===== config.mk =====
export PLATFORM = asap7
export DESIGN_NAME = demux_8_sched
export DESIGN_NICKNAME = d
export VERILOG_FILES = /design/src/rtl/demux_8_sched.sv
export SDC_FILE = /design/constraint.sdc
export NUM_CORES = 1
export LEC_CHECK = 0
export BUFFER_PORTS_ARGS = -buffer_cell BUFx2_ASAP7_75t_R
export CORE_UTILIZATION = 25
export CORNER = WC
export DETAILED_ROUTE_END_ITERATION = 16
export PLACE_DENSITY_LB_ADDON = 0.2
export SLEW_MARGIN = 20
export SYNTH_ARGS = -nofsm -noshare
export SYNTH_HDL_FRONTEND = slang
export SYNTH_SLANG_ARGS = --single-unit
export TNS_END_PERCENT = 100

===== constraint.sdc =====
# times in ps, capacitances in fF
create_clock -name clk -period 1010 [get_ports clk]
set_input_delay 101 -clock clk [delete_from_list [all_inputs] [get_ports clk]]
set_output_delay 101 -clock clk [all_outputs]
set_load 10 [all_outputs]

===== src/rtl/demux_8_sched.sv =====
// Purpose : schedules a valid/ready word stream across the 8 outputs of a 1:8 demux
//           (round-robin with skip of not-ready channels, or a fixed configured channel).
// Latency : a word accepted at edge N is presented from edge N; earliest delivery at edge N+1.
// Backpr. : single holding register; in_ready only when empty or the held word delivers this
//           cycle, giving 1 word/cycle with no bubble when the target sink is ready.
//
// Ports:
//   clk, rst_n            - clock, asynchronous active-low reset
//   mode, cfg_ch          - 0 = round-robin, 1 = fixed channel cfg_ch (sampled at accept)
//   in_valid/in_data/in_ready - upstream word handshake
//   ch_ready[7:0]         - per-channel sink ready
//   sel, out_data, out_valid - demux select, held word, one-hot channel valid
//   busy, deliv_cnt       - holding register occupied, completed delivery count
module demux_8_sched #(
    parameter int W     = 8,
    parameter int CNT_W = 16
) (
    input  logic             clk,
    input  logic             rst_n,
    input  logic             mode,
    input  logic [2:0]       cfg_ch,
    input  logic             in_valid,
    input  logic [W-1:0]     in_data,
    output logic             in_ready,
    input  logic [7:0]       ch_ready,
    output logic [2:0]       sel,
    output logic [W-1:0]     out_data,
    output logic [7:0]       out_valid,
    output logic             busy,
    output logic [CNT_W-1:0] deliv_cnt
);

    typedef enum logic {
        EMPTY = 1'b0,
        HOLD  = 1'b1
    } state_t;

    state_t             state_q, state_d;
    logic [2:0]         sel_q, sel_d;
    logic [W-1:0]       data_q, data_d;
    logic [CNT_W-1:0]   cnt_q, cnt_d;
    logic [2:0]         ptr_q, ptr_d;
    // Mode the held word was accepted under; decides whether its delivery moves ptr.
    logic               held_mode_q, held_mode_d;

    logic               deliver;
    logic               accept;
    logic [2:0]         target;
    logic               found;
    logic [2:0]         idx;

    assign deliver = (state_q == HOLD) && ch_ready[sel_q];
    assign in_ready = (state_q == EMPTY) || deliver;
    assign accept = in_valid && in_ready;

    // Pointer after any same-cycle delivery; the round-robin search for the
    // incoming word starts from this updated value.
    always_comb begin
        ptr_d = ptr_q;
        if (deliver && !held_mode_q) begin
            ptr_d = sel_q + 3'd1;
        end
    end

    // Target selection: first ready channel in cyclic order from ptr_d,
    // falling back to ptr_d itself when nothing is ready.
    always_comb begin
        target = ptr_d;
        found  = 1'b0;
        idx    = 3'd0;
        if (mode) begin
            target = cfg_ch;
        end else begin
            for (int i = 0; i < 8; i++) begin
                idx = ptr_d + 3'(i);
                if (!found && ch_ready[idx]) begin
                    target = idx;
                    found  = 1'b1;
                end
            end
        end
    end

    always_comb begin
        state_d     = state_q;
        sel_d       = sel_q;
        data_d      = data_q;
        held_mode_d = held_mode_q;
        cnt_d       = cnt_q;
        if (deliver) begin
            cnt_d   = cnt_q + CNT_W'(1);
            state_d = EMPTY;
        end
        // A same-cycle accept overrides the EMPTY transition: the new word
        // replaces the delivered one.
        if (accept) begin
            state_d     = HOLD;
            sel_d       = target;
            data_d      = in_data;
            held_mode_d = mode;
        end
    end

    always_ff @(posedge clk or negedge rst_n) begin
        if (!rst_n) begin
            state_q     <= EMPTY;
            sel_q       <= 3'd0;
            data_q      <= '0;
            held_mode_q <= 1'b0;
            cnt_q       <= '0;
            ptr_q       <= 3'd0;
        end else begin
            state_q     <= state_d;
            sel_q       <= sel_d;
            data_q      <= data_d;
            held_mode_q <= held_mode_d;
            cnt_q       <= cnt_d;
            ptr_q       <= ptr_d;
        end
    end

    assign sel       = sel_q;
    assign out_data  = data_q;
    assign out_valid = (state_q == HOLD) ? (8'b1 << sel_q) : 8'h00;
    assign busy      = (state_q == HOLD);
    assign deliv_cnt = cnt_q;

endmodule


# Word level (Yosys, flattened, before mapping)
# Cells that the tools add are included.
[word_totals] memories=0 romBits=0 reg_bits=32 latch_bits=0 ram_bits=0
[classes] mul=0 addsub=9 reduce_logical=20 magnitude_cmp=9 shifts=1 div_mod_pow=0 muxes=44 eq_ne=0 n_bitwise=1
[op_table] operator="3-bit by 4-bit < comparator with 1-bit output, second input constant" n=9
[op_table] operator="1-bit binary-select mux with 3-bit select" n=9
[op_table] operator="3-bit two-way mux" n=9
[op_table] operator="1-bit two-way mux" n=25
[op_table] operator="16-bit by 1-bit adder with 16-bit output, second input constant" n=1
[op_table] operator="3-bit adder, second input constant" n=4
[op_table] operator="1-bit logical AND" n=10
[op_table] operator="1-bit zero test" n=8
[op_table] operator="8-bit two-way mux" n=1
[op_table] operator="1-bit by 3-bit left shift with 8-bit output, first input constant" n=1
[op_table] operator="3-bit by 1-bit adder with 3-bit output, second input constant" n=2
[op_table] operator="3-bit by 2-bit adder with 3-bit output, second input constant" n=2
[op_table] operator="2-bit nonzero test" n=1
[op_table] operator="1-bit logical OR" n=1
[op_table] operator="1-bit NOT" n=1

# Logic depth before layout (Yosys ltp)
# Gate-level depths: netlist (run 1).
[depth] word_depth=37 mapped_depth=16 mapped_depth_nobuf=13

# Worst setup path after synthesis (run 1)
# OpenSTA, ideal clock, no wires.
[synth_path] path_type="register to register" from="reg sel_q[2], in the netlist sel[2]" to="reg cnt_q[15], in the netlist deliv_cnt[15]" t_required_ps=971.2 t_arrival_ps=795.7 slack_ps=175.5 stages_incl_launch_ff=15 setup_ps=38.8 period_less_slack_ps=834.5 path_cell_list="DFFASRHQNx1 BUFx6f AND2x2 OA211x2 AO21x2 BUFx4f OR5x1 OR2x2 OR4x1 OR2x2 OR3x1 OR3x1 OR4x1 NOR2x1 XNOR2x1"
[synth_via] elab_chain_len=3
[synth_rtl] element="from (decl)" line_no="39" rtl="logic [2:0] sel_q, sel_d;"
[synth_rtl] element="from (signal assigned)" line_no="114" rtl="sel_q <= sel_d;"
[synth_rtl] element="1-bit binary-select mux with 3-bit select" line_no="52" rtl="assign deliver = (state_q == HOLD) && ch_ready[sel_q];"
[synth_rtl] element="1-bit two-way mux (not written as such)" line_no="52"
[synth_rtl] element="1-bit logical AND" line_no="52"
[synth_rtl] element="to (signal assigned)" line_no="117" rtl="cnt_q <= cnt_d;"
[synth_rtl] element="to (decl)" line_no="41" rtl="logic [CNT_W-1:0] cnt_q, cnt_d;"
# Every way passes these cells. The select of a mux whose other input is x is not followed.
# A chain may end at the register's enable or synchronous reset.

# Final worst setup path (run 1)
[layout_path] from="reg sel_q[0], in the netlist sel[0]" to="reg sel_q[1], in the netlist sel[1]"
[layout_via] elab_chain_len=37 elab_cells_between_ends=67 cone_classes="8 x add/sub; 41 x mux; 18 x reduce/logical"
[layout_rtl] element="1-bit binary-select mux with 3-bit select" line_no="52"
[layout_rtl] element="1-bit two-way mux (not written as such)" line_no="52"
[layout_rtl] element="1-bit logical AND" line_no="52"
[layout_rtl] element="1-bit logical AND" line_no="60" rtl="if (deliver && !held_mode_q) begin"
[layout_rtl] element="3-bit two-way mux *" line_no="60"
[layout_rtl] element="via ptr_d[2]" line_no="42" rtl="logic [2:0] ptr_q, ptr_d;"
[layout_rtl] element="branches (longest 30 deep; another with 3-bit by 1-bit adder with 3-bit output)"
[layout_rtl] element="3-bit two-way mux *" line_no="76" rtl="if (!found && ch_ready[idx]) begin"
[layout_rtl] element="3-bit two-way mux *" line_no="71" rtl="if (mode) begin"
# Mark *: on every way through the listed nets, which the timed path passes. The select of a mux whose other input is x is not followed.

==> results.json, run 1 <==
{
  "cp.required_ps": 1056,
  "design.portCount": 60,
  "buffer_ports.inserted": 59,
  "antenna_cells": 0,
  "postRouteAntennaNets": 0,
  "worst_skew_pair.late_latency_ps": 76,
  "numClockSinks": 32,
  "warning_count_from_the_yosys_run": 1,
  "htree_levels": 2,
  "syn_area_per_cell_um2": 0.123,
  "grtUsageTotal": 0.0560,
  "cts.repair.resized": 0,
  "cts-buffers-inserted": 5,
  "worstPathCellList": "BUFx2, INVx1, AND2x2, AO21x2, OR4x1, AND2x2, INVx1, XNOR2x2, OR3x1, AND4x1, AND2x2, OA211x2, OR4x1, NAND3x1",
  "critical-path-max-stage-delay_ps": 97,
  "post-route-drc-count": 0,
  "drt-vias-per-instance": 6.67,
  "timing.critical_path.fanout_max": 19,
  "ir_worst_vdd_uv": 1650,
  "fin_tns_setup_ps": 0,
  "tritoncts": "done",
  "placement.setup.worst_slack_ps": 136,
  "totalWireLength_um": 1050,
  "total_leakage_power_nw": 471,
  "worst-setup-path-type": "flop to flop",
  "crit_top_cell": "AND2x2",
  "clkTransAtPathRegs_ps": 31,
  "drive_above_1_share": 0.344,
  "timing.final.setup_violations": 0,
  "outcome": "finished, final reports clean",
  "synth_seq_cells": 32,
  "final_period_minus_worst_setup_slack_ps": 878,
  "cts_root_buffer": "BUFx4",
  "design.die.area_um2": 226,
  "wire_length_of_the_first_global_routing_pass_um": 1640,
  "drv_cap": 0,
  "hp-class": "input port to flop",
  "min_period_over_period": 0.869,
  "synthDistinctLibCells": 38,
  "floorplan.initialDensity": 0.258,
  "worst_setup_path_end_kind": "flop",
  "final_util": 0.306,
  "area_growth_syn_to_layout_pct": 18.8,
  "crit_path_start_kind": "flop",
  "detailedRoute.firstIterationViolations": 39,
  "yosysSeqAreaShare": 0.286,
  "worst_pin_slew_ps": 217,
  "post-route-worst-setup-slack_ps": 132,
  "design.core.area_um2": 164,
  "chipWidth_um": 15.0,
  "placementRows": 47,
  "detailedRoute.firstPassIterationCount": 4,
  "cts-root-to-sink-buffers": 2,
  "global_route.overflow_total": 0,
  "synth_cells": 345,
  "grt_start_max_net_pins": 33,
  "ctsHoldBuffers": 0,
  "power_density_nw_per_um2": 8290,
  "routed-via-count": 3474,
  "detailed_place_hpwl_um": 838,
  "postCtsSetupBuffers": 0,
  "total_power_mw": 0.417,
  "clock-skew-final_ps": 4.08,
  "floorplan.die.height_um": 15.0,
  "final-max-slew-violation-count": 0,
  "layout.nets": 450,
  "unrepaired_setup_endpoints_after_global_routing": "false",
  "vias_in_the_first_global_route": 3217,
  "cp_data_arrival_time_ps": 923,
  "max_freq_mhz": 1140,
  "gp_routability_congestion": 0.535,
  "syn_area_um2": 42.4,
  "stdcell_count": 521,
  "average_wire_per_cell_in_the_routed_design_um": 2.01,
  "crit_path_top_delay_cell": "DFFASRHQNx1",
  "slew-limit-headroom": 0.321,
  "place.detailed.instances": 514,
  "post-synth-top-area-fraction": 0.286,
  "hold_violation_total_from_the_final_report": 0,
  "synth_largest_area_cell": "DFFASRHQNx1",
  "netlist_top_cells_area": "DFFASRHQNx1 (29%), NAND2x1 (8.9%), XNOR2x2 (6.1%), AND2x2 (5.0%), AND3x1 (4.7%)"
}
cell usage after synthesis:
cell,n
AOI22x1,9
OR3x1,12
AND3x1,23
OR4x1,7
XNOR2x2,16
OA21x2,10
OA33x2,1
OAI22x1,1
OA22x2,2
BUFx3,2
INVx2,1
BUFx2,15
AO21x2,2
NAND2x1,43
OA31x2,2
AO21x1,21
AOI211x1,2
AO32x1,8
XOR2x2,1
XNOR2x1,1
BUFx6f,1
INVx1,46
OR5x1,11
OAI21x1,4
NOR3x1,2
AND4x1,5
DFFASRHQNx1,32
AO221x1,1
TIEHIx1,1
AO22x1,4
BUFx4f,1
AND2x2,24
OA211x2,11
AOI21x1,6
OR2x2,5
NAND3x1,5
AO31x2,2
NOR2x1,5
final timing paths:
check | cells past startpoint | slack, ps | to | start
max in group asynchronous | 1 | 898 | sel[0]$_DFFE_PN0P_ | rst_n
hold / removal | 2 | 54 | out_data[4]$_DFFE_PN0P_ | in_data[4]
setup reg to reg | 14 | 132 | sel[1]$_DFFE_PN0P_ | sel[0]$_DFFE_PN0P_
setup / recovery | 14 | 132 | sel[1]$_DFFE_PN0P_ | sel[0]$_DFFE_PN0P_
min in group asynchronous | 1 | 57 | out_data[3]$_DFFE_PN0P_ | rst_n
hold reg to reg | 1 | 88 | deliv_cnt[15]$_DFFE_PN0P_ | deliv_cnt[15]$_DFFE_PN0P_
cell usage in the layout, fill, tap and decap left out, types with 11 or more instances in the layout:
master	synthesis	routed
XNOR2x2	16	16
BUFx2	15	64
NAND2x1	43	43
DFFASRHQNx1	32	32
TIEHIx1	1	32
AO21x1	21	21
AND2x2	24	24
OR5x1	11	11
INVx1	46	46
OA211x2	11	11
OR3x1	12	12
AND3x1	23	23
metal layers:
| layer | up-vias | routed length, um | global-route usage |
|---|---|---|---|
| M7 | - | 0 | 0 |
| M5 | 0 | 47 | 0.0150 |
| M3 | 162 | 514 | 0.115 |
| M6 | 0 | 0 | 0 |
| M4 | 50 | 64 | 0.0115 |
| M2 | 1927 | 422 | 0.129 |
| M1 | 1335 | - | - |
flip-flops by register name, indices dropped and copies added, names as in the netlist:
register and flops:
deliv_cnt 16, out_data 8, ptr_q 3, sel 3, busy 1, held_mode_q 1
area by class of cell:
class	instances	area [um2]
Inverter	47	2.07
Fill cell	791	114
Tap cell	94	2.74
Multi-Input combinational cell	246	26.6
Clock buffer	7	0.787
Tie cell	32	1.40
Timing Repair Buffer	63	4.59
Sequential cell	32	12.1
report_power, final:
part	internal, mW	leakage (nW)	total (mW)	switching, mW
Combinational	0.138	378	0.339	0.200
Clock	0.0110	13.4	0.0203	0.00928
Sequential	0.0464	79.2	0.0582	0.0117
through the flow:
| step | hold slack [ps] | area [um2] |
|---|---|---|
| detailed placement | 88.5 | 49.5 |
| floorplan | 72.8 | 43.7 |
| global placement | 86.6 | 49.5 |
| CTS | 52.5 | 50.3 |
| finish | 53.7 | 50.3 |
| global route | 50.9 | 50.3 |
critical path, delay by kind of cell, from the launching register on:
kind / cells / cell delay, ps
AND/OR/NAND/NOR: 8 / 404
buffers and inverters: 3 / 150
AO/OA/AOI/OAI: 2 / 127
flip-flops: 1 / 97
XOR/XNOR: 1 / 67
logic make-up (layout without fill, tap and decap cells):
kind of cell,after synthesis,in the layout,share of synthesized area
compound gates,86,86,0.242
xor+xnor,18,18,0.0685
buf+inv,66,117,0.0850
flops,32,32,0.286
other cells,1,32,0.00103
simple gates,142,142,0.317
Note: power is estimated with default switching activity, not from simulation.
==> run 2: changes to the inputs <==
CTS_BUF_LIST = BUFx8_ASAP7_75t_R BUFx16f_ASAP7_75t_R   (was not set)
==> run 2 against run 1 <==
  * Register-to-register slack about the same
  * First-iteration DRC count grew 7.7%
  * Total power up 0.76%
  * Utilization up 0.12 points
  * Combinational power about the same
  * Clock skew fell by 1.6 ps
  * Critical path depth unchanged
  * Design area rose by 0.38%
  * Die area is the same
  * Clock power grew 15%
  * Largest power group unchanged
  * Critical endpoint unchanged
  * Sequential share of layout area shrank 0.090 points
  * Worst hold slack gained 15 ps
==> results.json, run 2 (synthesis gave the netlist of run 1 again) <==
{
  "totalWireLength_um": 1050,
  "tritoncts": "done",
  "design.die.area_um2": 226,
  "total_power_mw": 0.420,
  "area_growth_syn_to_layout_pct": 19.2,
  "cts_root_buffer": "BUFx8",
  "max_freq_mhz": 1140,
  "drive_above_1_share": 0.342,
  "detailedRoute.firstIterationViolations": 42,
  "post-route-drc-count": 0,
  "floorplan.die.height_um": 15.0,
  "slew-limit-headroom": 0.322,
  "global_route.overflow_total": 0,
  "drv_cap": 0,
  "total_leakage_power_nw": 475,
  "postRouteAntennaNets": 0,
  "placementRows": 47,
  "hp-class": "input port to flop",
  "highest_count_cells_in_the_layout_ignoring_fill_and_taps": "BUFx2 (63), INVx1 (47), NAND2x1 (43), DFFASRHQNx1 (32), TIEHIx1 (32)",
  "worst_pin_slew_ps": 217,
  "crit_path_start_kind": "flop",
  "layout.nets": 450,
  "min_period_over_period": 0.869,
  "most_common_cell_after_layout_fill_and_taps_aside": "BUFx2",
  "worst_setup_path_end_kind": "flop",
  "detailed_place_hpwl_um": 838,
  "cp.required_ps": 1043,
  "final_period_minus_worst_setup_slack_ps": 878,
  "clock-skew-final_ps": 2.46,
  "wire_length_of_the_first_global_routing_pass_um": 1650,
  "numClockSinks": 32,
  "fin_tns_setup_ps": 0,
  "detailedRoute.firstPassIterationCount": 3,
  "ctsHoldBuffers": 0,
  "floorplan.initialDensity": 0.258,
  "grtUsageTotal": 0.0564,
  "timing.critical_path.fanout_max": 19,
  "cts-buffers-inserted": 5,
  "drt-vias-per-instance": 6.69,
  "power_density_nw_per_um2": 8320,
  "hold_violation_total_from_the_final_report": 0,
  "cts-root-to-sink-buffers": 2,
  "unrepaired_setup_endpoints_after_global_routing": "false",
  "average_wire_per_cell_in_the_routed_design_um": 2.02,
  "ir_worst_vdd_uv": 1650,
  "clkTransAtPathRegs_ps": 21,
  "outcome": "finished, final reports clean",
  "design.portCount": 60,
  "vias_in_the_first_global_route": 3216,
  "chipWidth_um": 15.0,
  "postCtsSetupBuffers": 0,
  "worst_skew_pair.late_latency_ps": 65,
  "cp_data_arrival_time_ps": 911,
  "gp_routability_congestion": 0.535,
  "worst-setup-path-type": "flop to flop",
  "buffer_ports.inserted": 59,
  "routed-via-count": 3484,
  "number_of_flip_flops_under_the_largest_register_name": 16,
  "timing.final.setup_violations": 0,
  "cts.repair.resized": 0,
  "grt_start_max_net_pins": 33,
  "design.core.area_um2": 164,
  "htree_levels": 2,
  "antenna_cells": 0,
  "final-max-slew-violation-count": 0
}
## run 2: cell count changes in the layout (fill, tap and decap cells not counted), sizes merged
cell,delta
BUF,-2
INV,+2
## run 2: power by group
group / switching (mW) / internal [mW]
combinational: 0.200 / 0.138
sequential: 0.0117 / 0.0466
clock: 0.00977 / 0.0135
total: 0.222 / 0.198
## run 2: routing by layer
layer | track usage | wire (um) | share of wire
M7 | 0 | 0 | 0
M6 | 0 | 0 | 0
M5 | 0.0161 | 48 | 0.046
M4 | 0.0115 | 63 | 0.060
M3 | 0.116 | 516 | 0.49
M2 | 0.130 | 421 | 0.40
## run 2: area by class of cell
class,instances,area [um2]
Clock buffer,5,0.875
Clock inverter,2,0.102
Fill cell,789,114
Inverter,47,2.07
Multi-Input combinational cell,246,26.6
Sequential cell,32,12.1
Tap cell,94,2.74
Tie cell,32,1.40
Timing Repair Buffer,63,4.59
## run 2: worst paths after layout
check,from,slack (ps),end,depth (start not counted)
setup / recovery,sel[0]$_DFFE_PN0P_,132,sel[1]$_DFFE_PN0P_,14
hold / removal,in_data[4],69,out_data[4]$_DFFE_PN0P_,2
setup reg to reg,sel[0]$_DFFE_PN0P_,132,sel[1]$_DFFE_PN0P_,14
hold reg to reg,deliv_cnt[15]$_DFFE_PN0P_,88,deliv_cnt[15]$_DFFE_PN0P_,1
max in group asynchronous,rst_n,888,sel[0]$_DFFE_PN0P_,1
min in group asynchronous,rst_n,74,out_data[3]$_DFFE_PN0P_,1
## run 2: metrics by stage
| step | utilization | instance area (um2) | setup slack [ps] | cells | hold WS, ps |
|---|---|---|---|---|---|
| 2_1_floorplan | - | 43.7 | 176 | 376 | 72.8 |
| 3_3_place_gp | 0.301 | 49.5 | 145 | 514 | 86.6 |
| 3_5_place_dp | 0.301 | 49.5 | 136 | 514 | 88.5 |
| 4_1_cts | 0.307 | 50.5 | 135 | 521 | 68.3 |
| 5_1_grt | 0.307 | 50.5 | 103 | 521 | 66.9 |
| 6_report | 0.307 | 50.5 | 132 | 521 | 69.1 |
## run 2: critical path, cell delays in order (launching register included)
cell,delay (ps)
DFFASRHQNx1,94
BUFx2,81
INVx1,31
AND2x2,41
AO21x2,65
OR4x1,85
AND2x2,49
INVx1,37
XNOR2x2,66
OR3x1,59
AND4x1,39
AND2x2,40
OA211x2,62
OR4x1,63
NAND3x1,29
==> run 3: changes to the inputs <==
--- a/config.mk
+++ b/config.mk
@@ -8,2 +8,3 @@
 export BUFFER_PORTS_ARGS = -buffer_cell BUFx2_ASAP7_75t_R
+export CAP_MARGIN = 20
 export CORE_UTILIZATION = 25
@@ -12,3 +13,3 @@
 export DETAILED_ROUTE_END_ITERATION = 16
-export PLACE_DENSITY_LB_ADDON = 0.2
+export PLACE_DENSITY = 0.47
 export SLEW_MARGIN = 20
==> constraint.sdc (replaced) <==
# times in ps, capacitances in fF
create_clock -name clk -period 1010 [get_ports clk]
set_input_delay 50.5 -clock clk [delete_from_list [all_inputs] [get_ports clk]]
set_output_delay 50.5 -clock clk [all_outputs]
set_load 10 [all_outputs]
==> run 3 against run 2 <==
  * Global-route usage barely moved
  * Worst hold slack got worse by 48 ps
  * Maximum frequency grew 0.59%
  * Sequential power is 0.7% higher
  * Sequential share of layout area decreased by 0.11 points
  * Clock-buffer cell count up 1
  * Critical path depth is 1 lower
==> results.json, run 3 (synthesis gave the netlist of run 1 again) <==
{
  "outcome": "finished, final reports clean",
  "final_util": 0.309,
  "ir_worst_vdd_uv": 1700,
  "average_wire_per_cell_in_the_routed_design_um": 2.02,
  "timing.hold.worst_path_depth": 2,
  "tritoncts": "done",
  "detailed_place_hpwl_um": 833,
  "totalWireLength_um": 1060,
  "gp_routability_congestion": 0.546,
  "critical_path.reg2reg.endpoint": "sel[1]$_DFFE_PN0P_",
  "crit_path_top_delay_cell": "DFFASRHQNx1",
  "cp.required_ps": 1047,
  "global_route.overflow_total": 0,
  "intPower_mw": 0.201,
  "hp-class": "input port to flop",
  "grtUsageTotal": 0.0559,
  "post-route-worst-setup-slack_ps": 138,
  "unrepaired_setup_endpoints_after_global_routing": "false",
  "drive_above_1_share": 0.343,
  "worstReg2RegStart": "sel[1]$_DFFE_PN0P_",
  "highest_count_cells_in_the_layout_ignoring_fill_and_taps": "BUFx2 (64), INVx1 (48), NAND2x1 (43), DFFASRHQNx1 (32), TIEHIx1 (32)",
  "placementRows": 47,
  "post_dp_cell_area_um2": 49.6,
  "total_leakage_power_nw": 479,
  "worst_setup_path_end_kind": "flop",
  "regToRegSetupSlack_ps": 138,
  "hold_path_end": "out_data[4]$_DFFE_PN0P_",
  "floorplan.initialDensity": 0.258,
  "post-route-drc-count": 0,
  "antenna_cells": 0,
  "drv_cap": 0,
  "power.share.switching": 0.525,
  "design_area_um2": 50.7,
  "drt-vias-per-instance": 6.74,
  "routed-via-count": 3524,
  "worst-setup-path-type": "flop to flop",
  "area_growth_syn_to_layout_pct": 19.8,
  "timing.final.setup_violations": 0,
  "power_density_nw_per_um2": 8370,
  "ctsHoldBuffers": 0,
  "design.portCount": 60,
  "final_period_minus_worst_setup_slack_ps": 872,
  "fin_tns_setup_ps": 0,
  "clkTransAtPathRegs_ps": 21,
  "detailedRoute.firstPassIterationCount": 3,
  "worst_pin_slew_ps": 225,
  "cts.repair.resized": 0,
  "hold-worst-slack_ps": 20.6,
  "max_freq_mhz": 1150,
  "pwr-share-clk": 0.061,
  "worstPathCellList": "BUFx2, NOR2x1, XNOR2x2, OR4x1, AND2x2, INVx1, XNOR2x2, OR3x1, AND4x1, AND2x2, OA211x2, OR4x1, NAND3x1",
  "floorplan.die.height_um": 15.0,
  "min_period_over_period": 0.864,
  "cts-root-to-sink-buffers": 2,
  "vias_in_the_first_global_route": 3182,
  "layout.nets": 451,
  "postRouteAntennaNets": 0,
  "crit_path_start_kind": "flop",
  "worstPathBufferInverterCount": 2,
  "critical-path-max-stage-delay_ps": 144,
  "htree_levels": 2,
  "numClockSinks": 32,
  "design.core.area_um2": 164,
  "grt_start_max_net_pins": 33,
  "path_delay_family": "simple AND/OR/NAND/NOR gates",
  "slew-limit-headroom": 0.297,
  "timing.critical_path.fanout_max": 9,
  "final-max-slew-violation-count": 0,
  "wire_length_of_the_first_global_routing_pass_um": 1630,
  "buffer_ports.inserted": 59,
  "cp_data_arrival_time_ps": 909,
  "placement.setup.worst_slack_ps": 142,
  "detailedRoute.firstIterationViolations": 57,
  "postCtsSetupBuffers": 0,
  "design.die.area_um2": 226,
  "hold_violation_total_from_the_final_report": 0,
  "chipWidth_um": 15.0,
  "hold_path.startpoint": "in_data[4]",
  "cts-buffers-inserted": 5,
  "cts_root_buffer": "BUFx8",
  "worst_skew_pair.late_latency_ps": 66,
  "power.switching_mw": 0.223,
  "power_share_of_the_combinational_group": 0.800,
  "number_of_flip_flops_under_the_largest_register_name": 16,
  "total_power_mw": 0.424,
  "cp_num_cells": 13,
  "clock-skew-final_ps": 2.72,
  "stdcell_count": 523,
  "ff2ff_path_depth": 13,
  "place.detailed.instances": 515,
  "seq_power_share": 0.138,
  "most_common_cell_after_layout_fill_and_taps_aside": "BUFx2"
}
==> run 3: cell types whose count changed in the layout (fill, tap and decap cells not counted), sizes merged <==
cell  previous run  this run
BUF             68        70
==> run 3: final cells by class <==
type / count / area [um2]
tie cells: 32 / 1.40
fillers: 819 / 114
clock inverters: 2 / 0.0875
well taps: 94 / 2.74
inverters: 47 / 2.07
clock buffers: 6 / 1.05
flip-flops and latches: 32 / 12.1
repair buffers: 64 / 4.67
multi-input cells: 246 / 26.6
==> run 3: layer usage <==
layer,share of wire,routed length (um),track usage,vias up
M5,0.038,40,0.0134,0
M4,0.050,53,0.0150,47
M3,0.49,519,0.114,164
M6,0,0,0,0
M2,0.42,442,0.129,1974
M7,0,0,0,-
M1,-,-,-,1339
==> run 3: how the worst max path moves through the flow <==
| stage | start | endpoint | slack (ps) |
|---|---|---|---|
| 6_report | sel[1]$_DFFE_PN0P_ | sel[1]$_DFFE_PN0P_ | 138 |
| 3_3_place_gp | sel[1]$_DFFE_PN0P_ | sel[1]$_DFFE_PN0P_ | 150 |
| 5_1_grt | sel[2]$_DFFE_PN0P_ | deliv_cnt[15]$_DFFE_PN0P_ | 118 |
| 4_1_cts | sel[2]$_DFFE_PN0P_ | deliv_cnt[15]$_DFFE_PN0P_ | 145 |
| 3_5_place_dp | sel[1]$_DFFE_PN0P_ | sel[1]$_DFFE_PN0P_ | 142 |
| 2_1_floorplan | sel[2]$_DFFE_PN0P_ | deliv_cnt[15]$_DFFE_PN0P_ | 176 |
==> run 3: power groups by stage <==
stage / combinational [mW] / clock, mW / sequential, mW
3_5_place_dp: 0.339 / 0 / 0.0593
6_report: 0.340 / 0.0261 / 0.0588
4_1_cts: 0.340 / 0.0266 / 0.0589
2_1_floorplan: 0.304 / 0 / 0.0536
5_1_grt: 0.355 / 0.0276 / 0.0599
3_3_place_gp: 0.340 / 0 / 0.0593
